--- src/rtl/pixel_readout_if.sv ---
// Read port toward the solver result memories plus the outgoing pixel stream.
// The readout drives through 'master'; memory model / display writer sits on 'slave'.
interface pixel_readout_if #(
    parameter int ITER_W = 16,
    parameter int ID_W   = 6,
    parameter int ADDR_W = 19,
    parameter int X_W    = 7,
    parameter int Y_W    = 7
);
    logic [ID_W-1:0]   rd_solver_id;
    logic [ADDR_W-1:0] rd_addr;
    logic [ITER_W-1:0] rd_data;
    logic              out_valid;
    logic              out_ready;
    logic [X_W-1:0]    out_x;
    logic [Y_W-1:0]    out_y;
    logic [ITER_W-1:0] out_iter;
    logic              out_sof;
    logic              out_eol;
    logic              out_eof;

    modport master (
        output rd_solver_id, rd_addr, out_valid, out_x, out_y, out_iter,
               out_sof, out_eol, out_eof,
        input  rd_data, out_ready
    );

    modport slave (
        input  rd_solver_id, rd_addr, out_valid, out_x, out_y, out_iter,
               out_sof, out_eol, out_eof,
        output rd_data, out_ready
    );
endinterface

--- src/rtl/pixel_readout.sv ---
// Streams a finished fractal frame out of the solver memories in raster order,
// aligning read latency with a tag pipeline and a credit-protected FWFT FIFO.
module pixel_readout #(
    parameter int NUM_SOLVERS = 1,
    parameter int WIDTH       = 99,
    parameter int HEIGHT      = 66,
    parameter int RD_LATENCY  = 2,
    parameter int ITER_W      = 16,
    parameter int ID_W        = 6,
    parameter int ADDR_W      = 19,
    parameter int X_W         = 7,
    parameter int Y_W         = 7
) (
    input  logic            clock,
    input  logic            reset,
    input  logic            start,
    output logic            busy,
    output logic            frame_done,
    pixel_readout_if.master bus
);
    localparam int DEPTH   = RD_LATENCY + 2;
    localparam int PTR_W   = $clog2(DEPTH);
    localparam int CNT_W   = $clog2(DEPTH + 1);
    localparam int PEND_W  = CNT_W + 1;
    localparam int TAG_W   = X_W + Y_W + 3;
    localparam int ENTRY_W = TAG_W + ITER_W;

    typedef enum logic [1:0] {IDLE, ISSUE, DRAIN} state_t;

    state_t              state, next_state;
    logic [X_W-1:0]      iss_x;
    logic [Y_W-1:0]      iss_y;
    logic [ID_W-1:0]     sol_cnt;
    logic [ADDR_W-1:0]   addr_cnt;
    logic                last_pixel;
    logic                issue;
    logic                credit_ok;
    logic [TAG_W-1:0]    issue_tag;
    logic [RD_LATENCY-1:0] sr_valid;
    logic [TAG_W-1:0]    sr_tag [RD_LATENCY];
    logic [ENTRY_W-1:0]  fifo_mem [DEPTH];
    logic [PTR_W-1:0]    wr_ptr, rd_ptr;
    logic [CNT_W-1:0]    fifo_cnt, in_flight;
    logic [PEND_W-1:0]   pending;
    logic                push, pop;
    logic [ENTRY_W-1:0]  head;
    logic [ENTRY_W-1:0]  push_entry;

    assign last_pixel = (iss_x == X_W'(WIDTH - 1)) && (iss_y == Y_W'(HEIGHT - 1));
    assign issue_tag  = {iss_x, iss_y, (iss_x == '0) && (iss_y == '0),
                         iss_x == X_W'(WIDTH - 1), last_pixel};

    // Reads already in flight hold a reserved FIFO slot, so the FIFO never overflows.
    assign pending    = {1'b0, fifo_cnt} + {1'b0, in_flight};
    assign credit_ok  = pending < PEND_W'(DEPTH);

    assign push       = sr_valid[RD_LATENCY-1];
    assign push_entry = {sr_tag[RD_LATENCY-1][TAG_W-1:3], bus.rd_data, sr_tag[RD_LATENCY-1][2:0]};
    assign head       = fifo_mem[rd_ptr];
    assign pop        = (fifo_cnt != '0) && bus.out_ready;

    assign busy             = (state != IDLE);
    assign bus.rd_solver_id = sol_cnt;
    assign bus.rd_addr      = addr_cnt;
    assign bus.out_valid    = (fifo_cnt != '0);
    assign {bus.out_x, bus.out_y, bus.out_iter, bus.out_sof, bus.out_eol, bus.out_eof} = head;

    always_ff @(posedge clock) begin
        if (reset) state <= IDLE;
        else       state <= next_state;
    end

    // Counters rest at pixel 0 while idle, so the start cycle itself issues the first read.
    always_comb begin
        next_state = state;
        issue      = 1'b0;
        case (state)
            IDLE: begin
                if (start) begin
                    issue      = 1'b1;
                    next_state = last_pixel ? DRAIN : ISSUE;
                end
            end
            ISSUE: begin
                if (credit_ok) begin
                    issue = 1'b1;
                    if (last_pixel) next_state = DRAIN;
                end
            end
            DRAIN: begin
                if (pop && head[0]) next_state = IDLE;
            end
            default: next_state = IDLE;
        endcase
    end

    always_ff @(posedge clock) begin
        if (reset || (issue && last_pixel)) begin
            iss_x    <= '0;
            iss_y    <= '0;
            sol_cnt  <= '0;
            addr_cnt <= '0;
        end else if (issue) begin
            if (iss_x == X_W'(WIDTH - 1)) begin
                iss_x <= '0;
                iss_y <= iss_y + Y_W'(1);
            end else begin
                iss_x <= iss_x + X_W'(1);
            end
            if (sol_cnt == ID_W'(NUM_SOLVERS - 1)) begin
                sol_cnt  <= '0;
                addr_cnt <= addr_cnt + ADDR_W'(1);
            end else begin
                sol_cnt  <= sol_cnt + ID_W'(1);
            end
        end
    end

    always_ff @(posedge clock) begin
        if (reset) begin
            sr_valid <= '0;
            for (int k = 0; k < RD_LATENCY; k++) sr_tag[k] <= '0;
        end else begin
            sr_valid[0] <= issue;
            sr_tag[0]   <= issue_tag;
            for (int k = 1; k < RD_LATENCY; k++) begin
                sr_valid[k] <= sr_valid[k-1];
                sr_tag[k]   <= sr_tag[k-1];
            end
        end
    end

    always_ff @(posedge clock) begin
        if (reset) begin
            in_flight <= '0;
        end else begin
            case ({issue, push})
                2'b10:   in_flight <= in_flight + CNT_W'(1);
                2'b01:   in_flight <= in_flight - CNT_W'(1);
                default: in_flight <= in_flight;
            endcase
        end
    end

    always_ff @(posedge clock) begin
        if (reset) begin
            wr_ptr   <= '0;
            rd_ptr   <= '0;
            fifo_cnt <= '0;
            for (int k = 0; k < DEPTH; k++) fifo_mem[k] <= '0;
        end else begin
            if (push) begin
                fifo_mem[wr_ptr] <= push_entry;
                wr_ptr <= (wr_ptr == PTR_W'(DEPTH - 1)) ? '0 : wr_ptr + PTR_W'(1);
            end
            if (pop) begin
                rd_ptr <= (rd_ptr == PTR_W'(DEPTH - 1)) ? '0 : rd_ptr + PTR_W'(1);
            end
            case ({push, pop})
                2'b10:   fifo_cnt <= fifo_cnt + CNT_W'(1);
                2'b01:   fifo_cnt <= fifo_cnt - CNT_W'(1);
                default: fifo_cnt <= fifo_cnt;
            endcase
        end
    end

    always_ff @(posedge clock) begin
        if (reset) frame_done <= 1'b0;
        else       frame_done <= (state == DRAIN) && pop && head[0];
    end
endmodule

--- src/flat_wrapper.sv ---
// flat-port wrapper written by rule: the top's interface ports become plain ports
module pixel_readout_flat 
#(
    parameter int NUM_SOLVERS = 1,
    parameter int WIDTH       = 99,
    parameter int HEIGHT      = 66,
    parameter int RD_LATENCY  = 2,
    parameter int ITER_W      = 16,
    parameter int ID_W        = 6,
    parameter int ADDR_W      = 19,
    parameter int X_W         = 7,
    parameter int Y_W         = 7
)
  (clock, reset, start, busy, frame_done, bus_rd_solver_id, bus_rd_addr, bus_out_valid, bus_out_x, bus_out_y, bus_out_iter, bus_out_sof, bus_out_eol, bus_out_eof, bus_rd_data, bus_out_ready);
  pixel_readout_if #(.ITER_W(ITER_W), .ID_W(ID_W), .ADDR_W(ADDR_W), .X_W(X_W), .Y_W(Y_W)) bus_i ();
  input  logic clock;
  input  logic reset;
  input  logic start;
  output logic busy;
  output logic frame_done;
  output wire logic [$bits(bus_i.rd_solver_id)-1:0] bus_rd_solver_id;
  output wire logic [$bits(bus_i.rd_addr)-1:0] bus_rd_addr;
  output wire logic [$bits(bus_i.out_valid)-1:0] bus_out_valid;
  output wire logic [$bits(bus_i.out_x)-1:0] bus_out_x;
  output wire logic [$bits(bus_i.out_y)-1:0] bus_out_y;
  output wire logic [$bits(bus_i.out_iter)-1:0] bus_out_iter;
  output wire logic [$bits(bus_i.out_sof)-1:0] bus_out_sof;
  output wire logic [$bits(bus_i.out_eol)-1:0] bus_out_eol;
  output wire logic [$bits(bus_i.out_eof)-1:0] bus_out_eof;
  input wire logic [$bits(bus_i.rd_data)-1:0] bus_rd_data;
  input wire logic [$bits(bus_i.out_ready)-1:0] bus_out_ready;
  assign bus_rd_solver_id = bus_i.rd_solver_id;
  assign bus_rd_addr = bus_i.rd_addr;
  assign bus_out_valid = bus_i.out_valid;
  assign bus_out_x = bus_i.out_x;
  assign bus_out_y = bus_i.out_y;
  assign bus_out_iter = bus_i.out_iter;
  assign bus_out_sof = bus_i.out_sof;
  assign bus_out_eol = bus_i.out_eol;
  assign bus_out_eof = bus_i.out_eof;
  assign bus_i.rd_data = bus_rd_data;
  assign bus_i.out_ready = bus_out_ready;
  pixel_readout #(.NUM_SOLVERS(NUM_SOLVERS), .WIDTH(WIDTH), .HEIGHT(HEIGHT), .RD_LATENCY(RD_LATENCY), .ITER_W(ITER_W), .ID_W(ID_W), .ADDR_W(ADDR_W), .X_W(X_W), .Y_W(Y_W)) u_core (.clock(clock), .reset(reset), .start(start), .busy(busy), .frame_done(frame_done), .bus(bus_i));
endmodule
--- config.mk ---
export PLATFORM = asap7
export DESIGN_NAME = pixel_readout_flat
export DESIGN_NICKNAME = d
export VERILOG_FILES = /design/src/rtl/pixel_readout_if.sv /design/src/rtl/pixel_readout.sv /design/src/flat_wrapper.sv
export SDC_FILE = /design/constraint.sdc
export NUM_CORES = 1
export LEC_CHECK = 0
export BUFFER_PORTS_ARGS = -buffer_cell BUFx2_ASAP7_75t_R
export CAP_MARGIN = 10
export CORE_ASPECT_RATIO = 1.1
export CORE_MARGIN = 1
export CORE_UTILIZATION = 35
export CORNER = WC
export DETAILED_ROUTE_END_ITERATION = 12
export HOLD_SLACK_MARGIN = 12.0
export PLACE_DENSITY = 0.54
export SYNTH_ARGS = -nofsm -noshare
export SYNTH_HDL_FRONTEND = slang
export SYNTH_SLANG_ARGS = --single-unit
--- constraint.sdc ---
# times in ps, capacitances in fF
create_clock -name clock -period 725 [get_ports clock]
set_clock_uncertainty 10 [all_clocks]
set_input_delay 145 -clock clock [delete_from_list [all_inputs] [get_ports clock]]
set_output_delay 145 -clock clock [all_outputs]
set_load 2 [all_outputs]
== Word level (Yosys, flattened, before mapping) ==
Memory sizes are Yosys's and may differ from the RTL's. A register that Yosys moved wholly into a read port is not among the register bits.
Cells that the tools add are included.
W data, S select, Z words.

* Output and inout bits: 61
* Bits in writable memories: 166
* Register bits after elaboration: 54
* Memories: 2

* Bitwise operators: 2
* Equal/unequal tests: 14
* $lt $le $gt $ge: 1
* $add $sub $neg: 11
* Multiplexer cells: 28
* Reduce and logical (&&, ||, !) cells: 20

{| class="wikitable"
|+ Memory list
! name !! words !! width !! read ports !! clocked after memory_dff !! write ports !! line !! source
|-
| u_core.fifo_mem || 4 || 33 || 1 || 1 || 4 || pixel_readout.sv:41 || <nowiki>logic [ENTRY_W-1:0] fifo_mem [DEPTH];</nowiki>
|-
| u_core.sr_tag || 2 || 17 || 2 || 0 || 2 || pixel_readout.sv:40 || <nowiki>logic [TAG_W-1:0] sr_tag [RD_LATENCY];</nowiki>
|}

{| class="wikitable"
|+ Operator list
! cell !! number
|-
| $mux W17 || 2
|-
| $mux W33 || 1
|-
| $reduce_or A33 Y1 || 1
|-
| $mux W2 || 10
|-
| $add A19 B1 Y19 const B || 1
|-
| $add A7 B1 Y7 const B || 2
|-
| $eq A7 B7 Y1 const B || 2
|-
| $logic_not A7 Y1 || 2
|-
| $pmux W3 S2 || 2
|-
| $eq A2 B2 Y1 const B || 5
|-
| $mux W1 || 9
|-
| $logic_and A1 B1 Y1 || 7
|-
| $mux W7 || 1
|-
| $add A3 B1 Y3 const B || 2
|-
| $add A6 B1 Y6 const B || 1
|-
| $eq A2 B1 Y1 const B || 3
|-
| $logic_not A6 Y1 || 1
|-
| $mux W6 || 1
|-
| $ne A2 B1 Y1 const B || 3
|-
| $pmux W2 S3 || 1
|-
| $reduce_bool A2 Y1 || 3
|-
| $sub A3 B1 Y3 const B || 2
|-
| $add A2 B1 Y2 const B || 2
|-
| $add A3 B3 Y4 || 1
|-
| other kinds (9) || 11
|}

== Depth between registers and ports, before layout ==
Gate-level depths: netlist of the first run.

* Depth after elaboration: 6
* Gate-level depth with buffers: 8
* Gate-level depth less buffers: 5

== Least setup slack after synthesis of the first run ==
Ideal clock, no wire load.

* Kind: reg2out
* Start point: register (tool-made name)
* End point: output bus_out_x[2]
* Slack: 239.3 ps
* Arrival time: 330.7 ps
* Cell stages (with the launch flop): 7
* Buffers on the path: 3
* Cell sequence: DFFHQNx1 BUFx2 BUFx2 BUFx2 NAND2x1 OA211x2 AO21x1

{| class="wikitable"
|+ RTL lines
! item !! line !! source
|-
| end, declared || flat_wrapper.sv:24 || <nowiki>output wire logic [$bits(bus_i.out_x)-1:0] bus_out_x;</nowiki>
|}

==> impl.org, run 1 <==
** Drt
- Dividing the detail-routed wire length by the instance count gives 2.25 um.
- After the first detailed-routing iteration, the DRC count stood at 282.
- Drc violations :: 0
- The routed layout has 9373 vias.
- Before antenna repair, the detailed router went through 4 iterations.
- Routed Wire Length :: 2.88 mm
- Via-to-Cell Ratio :: 7.32
- Signal routing reaches up to M5.
- Detailed-routed wire length on M4 :: 183 um
- The detail route stage leaves a number of antenna-violating nets equal to 0.
- The detailed router put a total of 1.23 mm of wire on M2.
- Detailed routing placed a total of 1.41 mm of wire on M3.

** Yosys
- The synthesized netlist devotes 18.7% of its cell area to simple gates.
- Each instance of the synthesized netlist takes up on average 0.133 um2.
- Dominant combinational cell family by area after synthesis :: compound AO/OA/AOI/OAI gates
- Synthesized flop and latch total :: 222
- The biggest area contributor in the post-synthesis netlist is DFFHQNx1.
- When the netlist entered floorplanning its net count stood at 1122.
- Dominant cells by area after synthesis :: DFFHQNx1, OAI21x1, AO21x1
- For this run, the number of Yosys warnings is 1.
- Share of the synthesized netlist area taken by xor and xnor gates :: 0.876%
- In the synthesized netlist, the number of instances is 1102.
- Count of cell types in the netlist :: 35
- Post-synthesis compound-gate area fraction :: 27.2%
- Adder-Cell Fraction of Synth Area :: 0.0896%
- Fraction of post-synthesis cell area in the top cell type by area :: 44.2%
- In this run the cell area of the synthesized design comes to 146 um2.
- Share of the yosys chip area belonging to registers :: 44.2%

** Power
- Worst vdd rail ir drop :: 1.53 mV
- PD cells :: 3870 nW/um2
- In this run the static leakage power is 2110 nW.

** Flow run
- Max-cap violation count :: 0

** CTS
- TritonCTS built the clock tree.
- Worst skew pair latency :: 116 ps
- Post-CTS repair changed the size of 0 cells.
- The clock passes through at most 3 buffers.
- The number of clock buffers added by TritonCTS is 15.
- CTS built an H-tree with a depth of 1.
- Clock-pin slew was measured on the worst setup and hold paths at 22 ps.
- After clock tree synthesis, the flow added hold-fix buffers numbering 0.
- The cell sitting at the root of the clock tree is a BUFx8.
- After clock tree synthesis, the setup repair step added 0 buffers.
- Clock tree synthesis found a total of 222 sinks.

** Placement
- Number of buffers inserted by port buffering :: 80
- Number of placed cells counting well taps :: 1256
- In this run the cell area measured after placement is 151 um2.
- Weighted congestion reported at the end of routability-driven placement :: 0.526
- Sum of net half-perimeters after detailed placement :: 1.85 mm

** Layout
- After the last flow step, the layout net total stands at 1135.
- N_diodes :: 0
- The finished cells cover 157 um2.
- The finished layout holds 1281 standard cells, fillers aside.
- The post-route netlist has 25.3% of its cells at a drive strength greater than 1.
- The library cells used most frequently in the layout, excluding fill and tap cells, are DFFHQNx1, INVx1, AO21x1.
- Fill cells :: 1973
- Commonest non-fill, non-tap cell in the layout :: DFFHQNx1
- From synthesis to final layout, the design area changed by 7.37%.

** Timing
- RSZ-0062 raised after global routing :: false
- Worst slew margin relative to its limit :: 25.2%
- The count of pins over their slew limit is 0.
- Timing would allow up to 1470 MHz.
- Summed over all failing endpoints, the final setup total negative slack is 0 ps.
- The final count of hold timing violations is 0.
- At the pin with the least slew margin, the transition time is 239 ps.
- Setup violations remaining at the end of the flow were counted as 0.
- The worst path in the final design needs a cycle of 682 ps, including I/O delays and setup.
- Dividing the final minimum period by the clock period gives 94.0%.

** Setup path
- The worst setup path is launched from a flip-flop.
- Critical path fanouts, max :: 29
- Data arrives at the worst endpoint at 527 ps.
- Largest stage delay on the critical path :: 174 ps
- CP delay by family, top :: flip-flops
- CP Capture Type :: output port
- On the critical path, the stage with the largest delay is an instance of DFFHQNx3.
- The critical path goes through BUFx5 -> OA211x2 -> AO21x1 -> BUFx2.
- Crit Path Class :: flip-flop to output port
- Worst path required time :: 570 ps
- Together, buffers and inverters on the worst path number 2.

** Die
- Number of primary I/O pins :: 81
- After floorplanning, the core was divided into 79 placement rows.
- Area of the die :: 504 um2
- Core area :: 415 um2
- Starting Density :: 35.3%
- The floorplan step set the die height to 23.5 um.
- Horizontal die dimension :: 21.5 um

** Run status
- The flow ran to the end, and the final reports show no timing, DRC or antenna violations.

** Global route
- Global routing used 6.80% of the available tracks.
- Entering global routing, the biggest net connects 76 pins.
- The total overflow left after global routing is 0.
- Number of global-route vias before repair :: 8710
- The first global-routing pass estimated 4.55 mm of wire.

** Worst hold path
- HP Class :: flip-flop to flip-flop
[layout make-up]
cell class              instances  area, um2  area share [%]
inverters                     115       5.04            3.21
multi-input cells             658       68.7            43.7
repair buffers                103       7.90            5.02
well taps                     158       4.61            2.93
clock buffers                  22       5.51            3.50
flip-flops and latches        222       64.8            41.2
clock inverters                 3      0.714           0.454
[final timing paths]
| path | startpoint | endpoint | slack, ps | depth (start not counted) |
|---|---|---|---|---|
| setup / recovery | flip-flop | bus_out_eol | 43 | 4 |
| hold / removal | u_core.sr_tag[0][3]$_SDFF_PP0_ | u_core.sr_tag[0][20]$_SDFF_PP0_ | 54 | 1 |
| setup reg to reg | u_core.fifo_cnt[1]$_SDFFE_PP0P_ | u_core.bus.rd_addr[1]$_SDFFE_PP0P_ | 171 | 6 |
| hold reg to reg | u_core.sr_tag[0][3]$_SDFF_PP0_ | u_core.sr_tag[0][20]$_SDFF_PP0_ | 54 | 1 |
[through the flow]
step                      hold WS [ps]  total power [mW]  util, %  setup WS [ps]
after detailed placement          62.1             0.392     36.4            162
after CTS                         55.2             0.614     37.9           35.1
after global routing              58.1             0.626     37.9           19.1
after floorplan                   61.7             0.379        -            239
final                             54.0             0.608     37.9           43.3
after global placement            61.7             0.392     36.4            169
[cells in the mapped netlist (all sizes together)]
cell,instances
OAI21,93
AOI211,4
AND4,11
MAJ,1
XNOR2,3
AND2,17
OR3,78
OR5,4
DFFHQN,222
OA21,55
OA211,42
OR2,10
NOR2,74
AO21,97
NAND3,1
AND5,6
NOR3,2
OAI22,19
AO32,18
AOI21,2
NAND2,44
XOR2,5
AOI221,2
AO31,13
BUF,107
OA31,3
OR4,17
INV,115
AND3,36
AO22,1
[sequential cells by signal, summed over array words and instances (netlist names), named ones only]
register / flops
u_core.state: 2
u_core.fifo_cnt: 3
u_core.rd_ptr: 2
u_core.sr_valid: 2
u_core.bus.rd_solver_id: 6
u_core.in_flight: 3
u_core.wr_ptr: 2
u_core.sr_tag: 34
u_core.iss_y: 7
u_core.fifo_mem: 132
u_core.iss_x: 7
u_core.bus.rd_addr: 19
u_core.frame_done: 1
[cell families after synthesis]
logic type / after synthesis
AND/OR/NAND/NOR: 300
AO/OA/AOI/OAI: 349
buffers and inverters: 222
XOR/XNOR: 8
flip-flops: 222
adder cells (fa/ha/maj): 1
[power breakdown]
| group | total [mW] | switching [mW] | internal (mW) | leakage (nW) |
|---|---|---|---|---|
| registers | 0.307 | 0.00853 | 0.298 | 565 |
| clock network | 0.227 | 0.102 | 0.125 | 121 |
| logic | 0.0741 | 0.0427 | 0.0301 | 1420 |
| total | 0.608 | 0.153 | 0.453 | 2110 |
[per-layer routing]
| layer | global-route usage (%) | up-vias |
|---|---|---|
| M1 | - | 3791 |
| M2 | 16.6 | 5210 |
| M3 | 13.8 | 309 |
| M4 | 1.50 | 63 |
| M5 | 1.13 | 0 |
| M6 | 0 | 0 |
| M7 | 0 | - |
(Power assumes the default switching activity.)
==> run 2, diff against run 1 <==
==> constraint.sdc (replaced) <==
# times in ps, capacitances in fF
create_clock -name clock -period 725 [get_ports clock]
set_clock_uncertainty 10 [all_clocks]
set_input_delay 108.75 -clock clock [delete_from_list [all_inputs] [get_ports clock]]
set_output_delay 108.75 -clock clock [all_outputs]
set_load 2 [all_outputs]
==> run 2 against run 1 <==
  * Global-route usage fell by 0.19 points
  * Clock power about the same
  * Critical path depth stayed put
  * Non-clock buffer count down 1
  * Hold slack worse by 30 ps
  * Combinational power about the same
  * Critical path type unchanged
  * Design area shrank 0.22%
  * Largest cell class unchanged
  * Fmax is 3.1% higher
  * Flip-flop and latch count unchanged
  * Sequential power is essentially flat
==> impl.org, run 2 (synthesized netlist as in run 1, its figures left out) <==
** Power
- The overall power after layout was 610 uW (+0.28%).
- Leakage power :: 2110 nW (-0.17%)
- PD cells :: 3890 nW/um2 (+0.50%)
- The largest voltage drop on the vdd net came to 1.95 mV (+27%).

** Run status
- Status :: complete, no violations

** Setup path
- Crit Path Class :: flip-flop to output port
- Walking the worst path, the cells encountered are BUFx5 -> OA211x2 -> AO21x1 -> BUFx2.
- Following the worst setup path forward leads to its endpoint at bus_out_x[1].
- The arrival time of the worst setup path is 542 ps (+16 ps).
- The slowest stage of the critical path belongs to the cell DFFHQNx3.
- The maximum fanout along the worst path is 32 (+10%).
- CP Launch Type :: flip-flop
- The number of cells traversed by the worst register-to-register path was 6 (unchanged).
- Startpoint of the worst register-to-register path :: u_core.fifo_cnt[1]$_SDFFE_PP0P_
- CP Capture Type :: output port
- The critical path's largest stage delay is 169 ps (-5 ps).
- The worst path required time came to 606 ps (+36 ps).
- Worst reg2reg setup slack :: 184 ps (+13 ps)
- Capturing point of the worst reg2reg path :: u_core.bus.rd_solver_id[3]$_SDFFE_PP0P_

** Drt
- The count of vias placed by the detailed router is 9396 (+0.25%).
- Via-to-Cell Ratio :: 7.34 (+0.32%)
- Post-route M2 wirelength :: 1.20 mm (-2.5%)
- Detailed-routed wire length on M4 :: 189 um (+3.3%)
- Top routing layer in use :: M5
- First DRT Iteration DRCs :: 233 (-17%)
- Routed wire per std cell :: 2.21 um (-1.6%)
- The number of detailed-route iterations in the first pass was 4 (unchanged).
- The total routed wirelength came to 2.83 mm (-1.7%).
- Sum of M3 wire segment lengths after detailed routing :: 1.39 mm (-1.6%)
- The number of nets with antenna violations after routing was 0 (unchanged).
- The detailed-route DRC error count is 0 (unchanged).

** Placement
- Sum of net half-perimeters after detailed placement :: 1.82 mm (-1.6%)
- Number of placed cells counting well taps :: 1255 (-0.080%)
- The final RePlAce weighted congestion is 0.528 (+0.42%).
- Number of buffers inserted by port buffering :: 80 (unchanged)

** Layout
- Share of layout cells above drive strength 1 :: 25.3% (about the same)
- Flip-flop count of the largest register, all copies and words added :: 132 (unchanged)
- Leading cell types in the layout, fill and taps excluded :: DFFHQNx1, INVx1, AO21x1, BUFx2, OAI21x1
- Multi-input gate area :: 68.7 um2 (unchanged)
- Fill cells :: 1915 (-2.9%)
- Commonest non-fill, non-tap cell in the layout :: DFFHQNx1
- The register with the most flip-flops in the final layout is u_core.fifo_mem.
- The antenna diode count came to 0 (unchanged).
- The final cell count without fillers is 1280 (-0.078%).
- Layout-stage area growth over the synthesis result :: 7.13%
- Final Net Count :: 1134 (-0.088%)
- Area of all sequential standard cells :: 64.8 um2 (unchanged)

** Die
- The die span in y was 23.5 um (unchanged).
- Core area :: 415 um2 (unchanged)
- The effective utilization at floorplan is 35.3% (unchanged).
- The area of the die came to 504 um2 (unchanged).
- Horizontal die dimension :: 21.5 um (unchanged)
- The number of ports placed on the die boundary came to 81 (unchanged).
- The cell row count was 79 (unchanged).

** Flow run
- Max-cap violation count :: 0 (unchanged)

** Global route
- The largest net degree at the start of global routing is 57 (-25%).
- The number of global-route vias before repair was 8629 (-0.93%).
- The total routing resource utilization after global routing came to 6.60% (-0.19 points).
- The total overflow reported by the global router came to 0 (unchanged).
- The wire length of the first global-routing pass came to 4.43 mm (-2.6%).

** CTS
- The total CTS buffers was 15 (unchanged).
- Post-cts gate resize count :: 0 (unchanged)
- The buffer depth of the longest clock path was 3 (unchanged).
- Worst skew pair latency :: 118 ps (+2 ps)
- In this run the clock root is driven by a BUFx8.
- Clock tree from TritonCTS :: done
- Setup Buffers After CTS :: 0 (unchanged)
- Maximum level of the CTS H-tree :: 1 (unchanged)
- Clk sinks :: 222 (unchanged)
- The clock transition time at the flip-flop clock pins of the worst setup and hold paths is 22 ps (about the same).
- The number of hold buffers added after cts came to 0 (unchanged).

** Timing
- The final number of setup-violating endpoints was 0 (unchanged).
- Final slew viol count :: 0 (unchanged)
- Endpoints failing hold :: 0 (unchanged)
- The total negative setup slack was 0 ps (unchanged).
- The top achievable clock speed came to 1510 MHz (+3.1%).
- Setup repair after global routing left no endpoint under its margin.
- Worst slew margin relative to its limit :: 26.8% (+1.6 points)
- The post-layout minimum cycle time was 661 ps (-20.6 ps).
- Tightest Pin Transition :: 234 ps (-5.05 ps)
- Final period utilization :: 91.2% (-2.8 points)

** Worst hold path
- HP Class :: primary input to flip-flop
run 2: changes by cell type in the layout (fill, tap and decap cells not counted), moves of 2 or more:
cell and change:
BUFx2 +4, BUFx3 -4, BUFx4f -3, INVx5 +3, CKINVDCx5p33 -2
run 2: worst min path at each step:
stage / startpoint / endpoint / slack [ps] / depth (start not counted)
2_1_floorplan: u_core.sr_tag[0][0]$_SDFF_PP0_ / u_core.sr_tag[0][17]$_SDFF_PP0_ / 62 / 1
3_3_place_gp: u_core.sr_tag[0][4]$_SDFF_PP0_ / u_core.sr_tag[0][21]$_SDFF_PP0_ / 62 / 1
3_5_place_dp: u_core.sr_tag[0][9]$_SDFF_PP0_ / u_core.sr_tag[0][26]$_SDFF_PP0_ / 62 / 1
4_1_cts: bus_rd_data[0] / u_core.fifo_mem[2][3]$_SDFFCE_PN0P_ / 20 / 2
5_1_grt: bus_rd_data[13] / u_core.fifo_mem[0][16]$_SDFFCE_PN0P_ / 18 / 2
6_report: bus_rd_data[10] / u_core.fifo_mem[0][13]$_SDFFCE_PN0P_ / 24 / 2
run 2: critical path: cells and delay by family, from the launching register on:
family | cells | cell delay, ps
compound gates | 2 | 105
buf+inv | 2 | 132
flops | 1 | 169
run 2: routing by layer:
layer	GRT usage [%]	vias to the layer above
M7	0	-
M6	0	0
M5	1.13	0
M4	1.56	56
M3	13.6	323
M2	15.8	5228
M1	-	3789
run 2: stage by stage:
stage	hold slack, ps	area, um2	utilization, %	worst slack [ps]
2_1_floorplan	61.7	146	-	271
3_3_place_gp	62.0	151	36.4	172
3_5_place_dp	62.1	151	36.4	172
4_1_cts	20.2	157	37.8	63.0
5_1_grt	18.2	157	37.8	43.5
6_report	23.8	157	37.8	63.9
run 2: area by class of cell:
type / count / area share [%]
clock buffer: 19 / 3.29
clock inverter: 6 / 0.557
inverter: 115 / 3.22
multi-input combinational: 658 / 43.8
sequential: 222 / 41.3
tap: 158 / 2.94
timing repair buffer: 102 / 4.92
run 2: power breakdown:
group | switching (mW) | leakage (nW) | total, mW | internal [mW]
combinational | 0.0431 | 1420 | 0.0743 | 0.0297
sequential | 0.00860 | 565 | 0.307 | 0.298
clock | 0.106 | 124 | 0.228 | 0.122
==> run 3, diff against run 2 <==
- ABC_AREA: default -> 1
==> run 3 against run 2 <==
  * Flip-flop and latch count did not move
  * Critical path depth rose by 1
  * Global-route usage rose by 0.32 points
  * Combinational power rose by 130%
  * Clock power rose by 16%
  * Non-clock buffer count rose by 30
  * Critical path type unchanged
  * Critical endpoint is now bus_out_y[2]
  * Largest cell class is now sequential cells
==> impl.org, run 3 <==
** Run status
- The run finished with clean final reports.

** Setup path
- The worst setup path is of the flip-flop to output port kind.
- Most repeated library cell on the critical path :: AO21x1
- On the critical path the largest part of the delay comes from buffers and inverters.
- Data arrival time of the critical path :: 531 ps (-12 ps)
- Traced cell by cell, the critical path runs through INVx3 -> AO21x1 -> AO21x1 -> NAND2x1 -> BUFx2.
- STA classifies the critical path endpoint as an output port.
- CP Launch Type :: flip-flop
- Crit path max-delay cell type :: INVx3
- Largest stage delay on the critical path :: 113 ps (-56 ps)
- Worst path required time :: 606 ps (about the same)
- The number of buffers and inverters on the critical path is 2 (unchanged).
- The maximum fanout along the worst path was 66 (+110%).

** Drt
- The total routed wirelength was 2.87 mm (+1.6%).
- Antenna viol nets, final :: 0 (unchanged)
- Post-route M2 wirelength :: 1.26 mm (+4.5%)
- The wire length per cell after detailed routing came to 2.06 um (-6.6%).
- Drc violations :: 0 (unchanged)
- The M4 wire length was 185 um (-2.1%).
- Via total after detailed routing :: 9413 (+0.18%)
- Via-to-Cell Ratio :: 6.76 (-7.9%)
- The wire length on M3 was 1.37 mm (-1.4%).
- The number of DRC violations after detailed-routing iteration 0 came to 218 (-6.4%).
- Drt first pass iters :: 4 (unchanged)

** Timing
- The post-layout minimum cycle time was 649 ps (-11.8 ps).
- Setup repair after global routing left no endpoint under its margin.
- The top achievable clock speed came to 1540 MHz (+1.8%).
- Endpoints failing hold :: 0 (unchanged)
- The total negative setup slack was 0 ps (unchanged).
- The count of pins over their slew limit is 0 (unchanged).
- The final number of setup-violating endpoints is 0 (unchanged).
- Worst slew margin relative to its limit :: 15.7% (-11 points)
- The measured slew at the worst slew-check pin came to 270 ps (+35.6 ps).
- The part of the cycle the worst path needs came to 89.6% (-1.6 points).

** Yosys
- Most frequently used flop master after synthesis :: DFFHQNx1
- The post-synthesis async set-or-reset flop share was 0% (unchanged).
- Total of warnings raised by yosys :: 1 (unchanged)
- The part of the Yosys area used for sequential elements is 44.9% (+0.68 points).
- The fraction of synthesized cell area taken by the top area cell type was 44.9% (+0.68 points).
- Most numerous cell types in the synthesized netlist :: DFFHQNx1, INVx1, AO21x1, BUFx2, NAND2x1
- The distinct cell type count of the synthesized netlist came to 29 (-17%).
- Post-synth net total :: 1188 (+5.9%)
- Post-synthesis instance area :: 144 um2 (-1.5%)
- Cell count after synthesis :: 1168 (+6.0%)
- By area the synthesized netlist is led by DFFHQNx1, AO21x1, INVx1.
- Synthesized area per cell :: 0.124 um2 (-7.1%)
- Synthesized flop and latch total :: 222 (unchanged)
- Synth area leader :: DFFHQNx1

** Flow run
- Max-cap violation count :: 0 (unchanged)

** Die
- The die span in y was 23.3 um (-0.69%).
- Std-Cell Rows :: 78 (-1.3%)
- Number of primary I/O pins :: 81 (unchanged)
- Area of the die :: 497 um2 (-1.4%)
- The x dimension of the die was 21.4 um (-0.69%).
- The core box area was 406 um2 (-2.1%).
- The effective utilization at floorplan was 35.5% (+0.21 points).

** Layout
- The final design area excluding fillers was 158 um2 (+0.70%).
- Compared with the post-synthesis result, the final layout area differs by 9.53%.
- Final design utilization :: 38.9% (+1.1 points)
- Share of layout cells above drive strength 1 :: 19.7% (-5.7 points)
- Leaving out fill and tap cells, the most frequent cell in the layout is DFFHQNx1.
- The number of flip-flops under the largest register name came to 132 (unchanged).
- Largest Register :: u_core.fifo_mem
- Final Net Count :: 1234 (+8.8%)
- The library cells used most frequently in the layout, excluding fill and tap cells, are DFFHQNx1, INVx1, AO21x1.
- Fill cells :: 2008 (+4.9%)
- N_diodes :: 0 (unchanged)

** CTS
- CTS clk-pin slew, worst paths :: 25 ps (+3 ps)
- Worst skew pair latency :: 151 ps (+32 ps)
- The buffer depth of the longest clock path came to 3 (unchanged).
- TritonCTS Buffers :: 28 (+13)
- Clk sinks :: 222 (unchanged)
- The post-cts gate resize count came to 0 (unchanged).
- TritonCTS built the clock tree.
- The number of hold buffers added after cts came to 34 (+34).
- Setup Buffers After CTS :: 0 (unchanged)
- CTS placed an instance of BUFx4 at the clock tree root.
- Maximum level of the CTS H-tree :: 1 (unchanged)

** Power
- The power density of the placed cells is 4720 nW/um2 (+22%).
- Leakage power :: 1900 nW (-9.7%)
- The overall power after layout was 746 uW (+22%).
- Worst vdd rail ir drop :: 1.62 mV (-17%)

** Placement
- Sum of net half-perimeters after detailed placement :: 1.81 mm (-0.37%)
- The number of buffer cells added on primary ports is 80 (unchanged).
- Weighted congestion reported at the end of routability-driven placement :: 0.536 (+1.5%)
- The placed cell area was 147 um2 (-2.4%).

** Global route
- The wire length of the first global-routing pass is 4.49 mm (+1.4%).
- Sum of overflow across all layers after global routing :: 0 (unchanged)
- Total global-route track usage :: 6.92% (+0.32 points)
- The largest net degree at the start of global routing came to 67 (+18%).
- The number of global-route vias before repair was 8880 (+2.9%).

** Worst hold path
- The worst hold path belongs to the class primary input to flip-flop.
run 3: per-stage QoR:
step	hold slack (ps)	worst slack, ps	std cells
4_1_cts	12.5	63.6	1388
3_5_place_dp	62.1	172	1302
5_1_grt	15.4	47.0	1392
3_3_place_gp	61.9	179	1302
2_1_floorplan	61.7	281	1168
6_report	26.8	75.7	1392
run 3: final timing paths:
kind                            depth (start not counted)  slack (ps)                       startpoint                                 endpoint
worst max-delay path                                    5          76                        flip-flop                             bus_out_y[2]
worst min-delay path                                    4          27                  bus_rd_data[15]         u_core.fifo_mem[3][18]$_DFFE_PP_
worst max register to register                          7         172  u_core.fifo_cnt[1]$_SDFFE_PP0P_  u_core.bus.rd_solver_id[0]$_SDFFE_PP0P_
worst min register to register                          1          48   u_core.sr_tag[0][5]$_SDFF_PP0_          u_core.sr_tag[0][22]$_SDFF_PP0_
run 3: cell type report:
type,count,area [um2],share of cell area [%]
Clock buffer,49,7.80,4.94
Inverter,223,9.86,6.24
Tap cell,156,4.55,2.88
Timing Repair Buffer,132,9.84,6.23
Clock inverter,3,0.219,0.138
Multi-Input combinational cell,607,61.0,38.6
Sequential cell,222,64.8,41.0
run 3: metal layers:
layer	track usage (%)	vias up	part of all wire, %
M4	1.54	73	6.4
M2	16.4	5082	44
M7	0	-	0
M3	14.2	373	48
M5	1.45	2	2.3
M6	0	0	0
M1	-	3883	-
run 3: kinds of logic (layout without fill, tap and decap cells):
kind of cell / count (synthesis) / in the layout / share of synthesized area, %
flip-flops: 222 / 222 / 44.9
buffers and inverters: 339 / 407 / 12.9
XOR/XNOR: 7 / 7 / 0.778
AO/OA/AOI/OAI: 337 / 337 / 24.7
AND/OR/NAND/NOR: 263 / 263 / 16.8
run 3: worst register-to-register path, delay by kind of cell, from the launching register on:
kind                   cells  stage delay, ps
AO/OA/AOI/OAI              4             284
buffers and inverters      2             122
flip-flops                 1             105
AND/OR/NAND/NOR            1              25
run 3: where the power goes:
group | leakage [nW] | internal, mW | switching, mW
Clock | 149 | 0.160 | 0.105
Sequential | 563 | 0.300 | 0.00933
Combinational | 1190 | 0.0749 | 0.0947
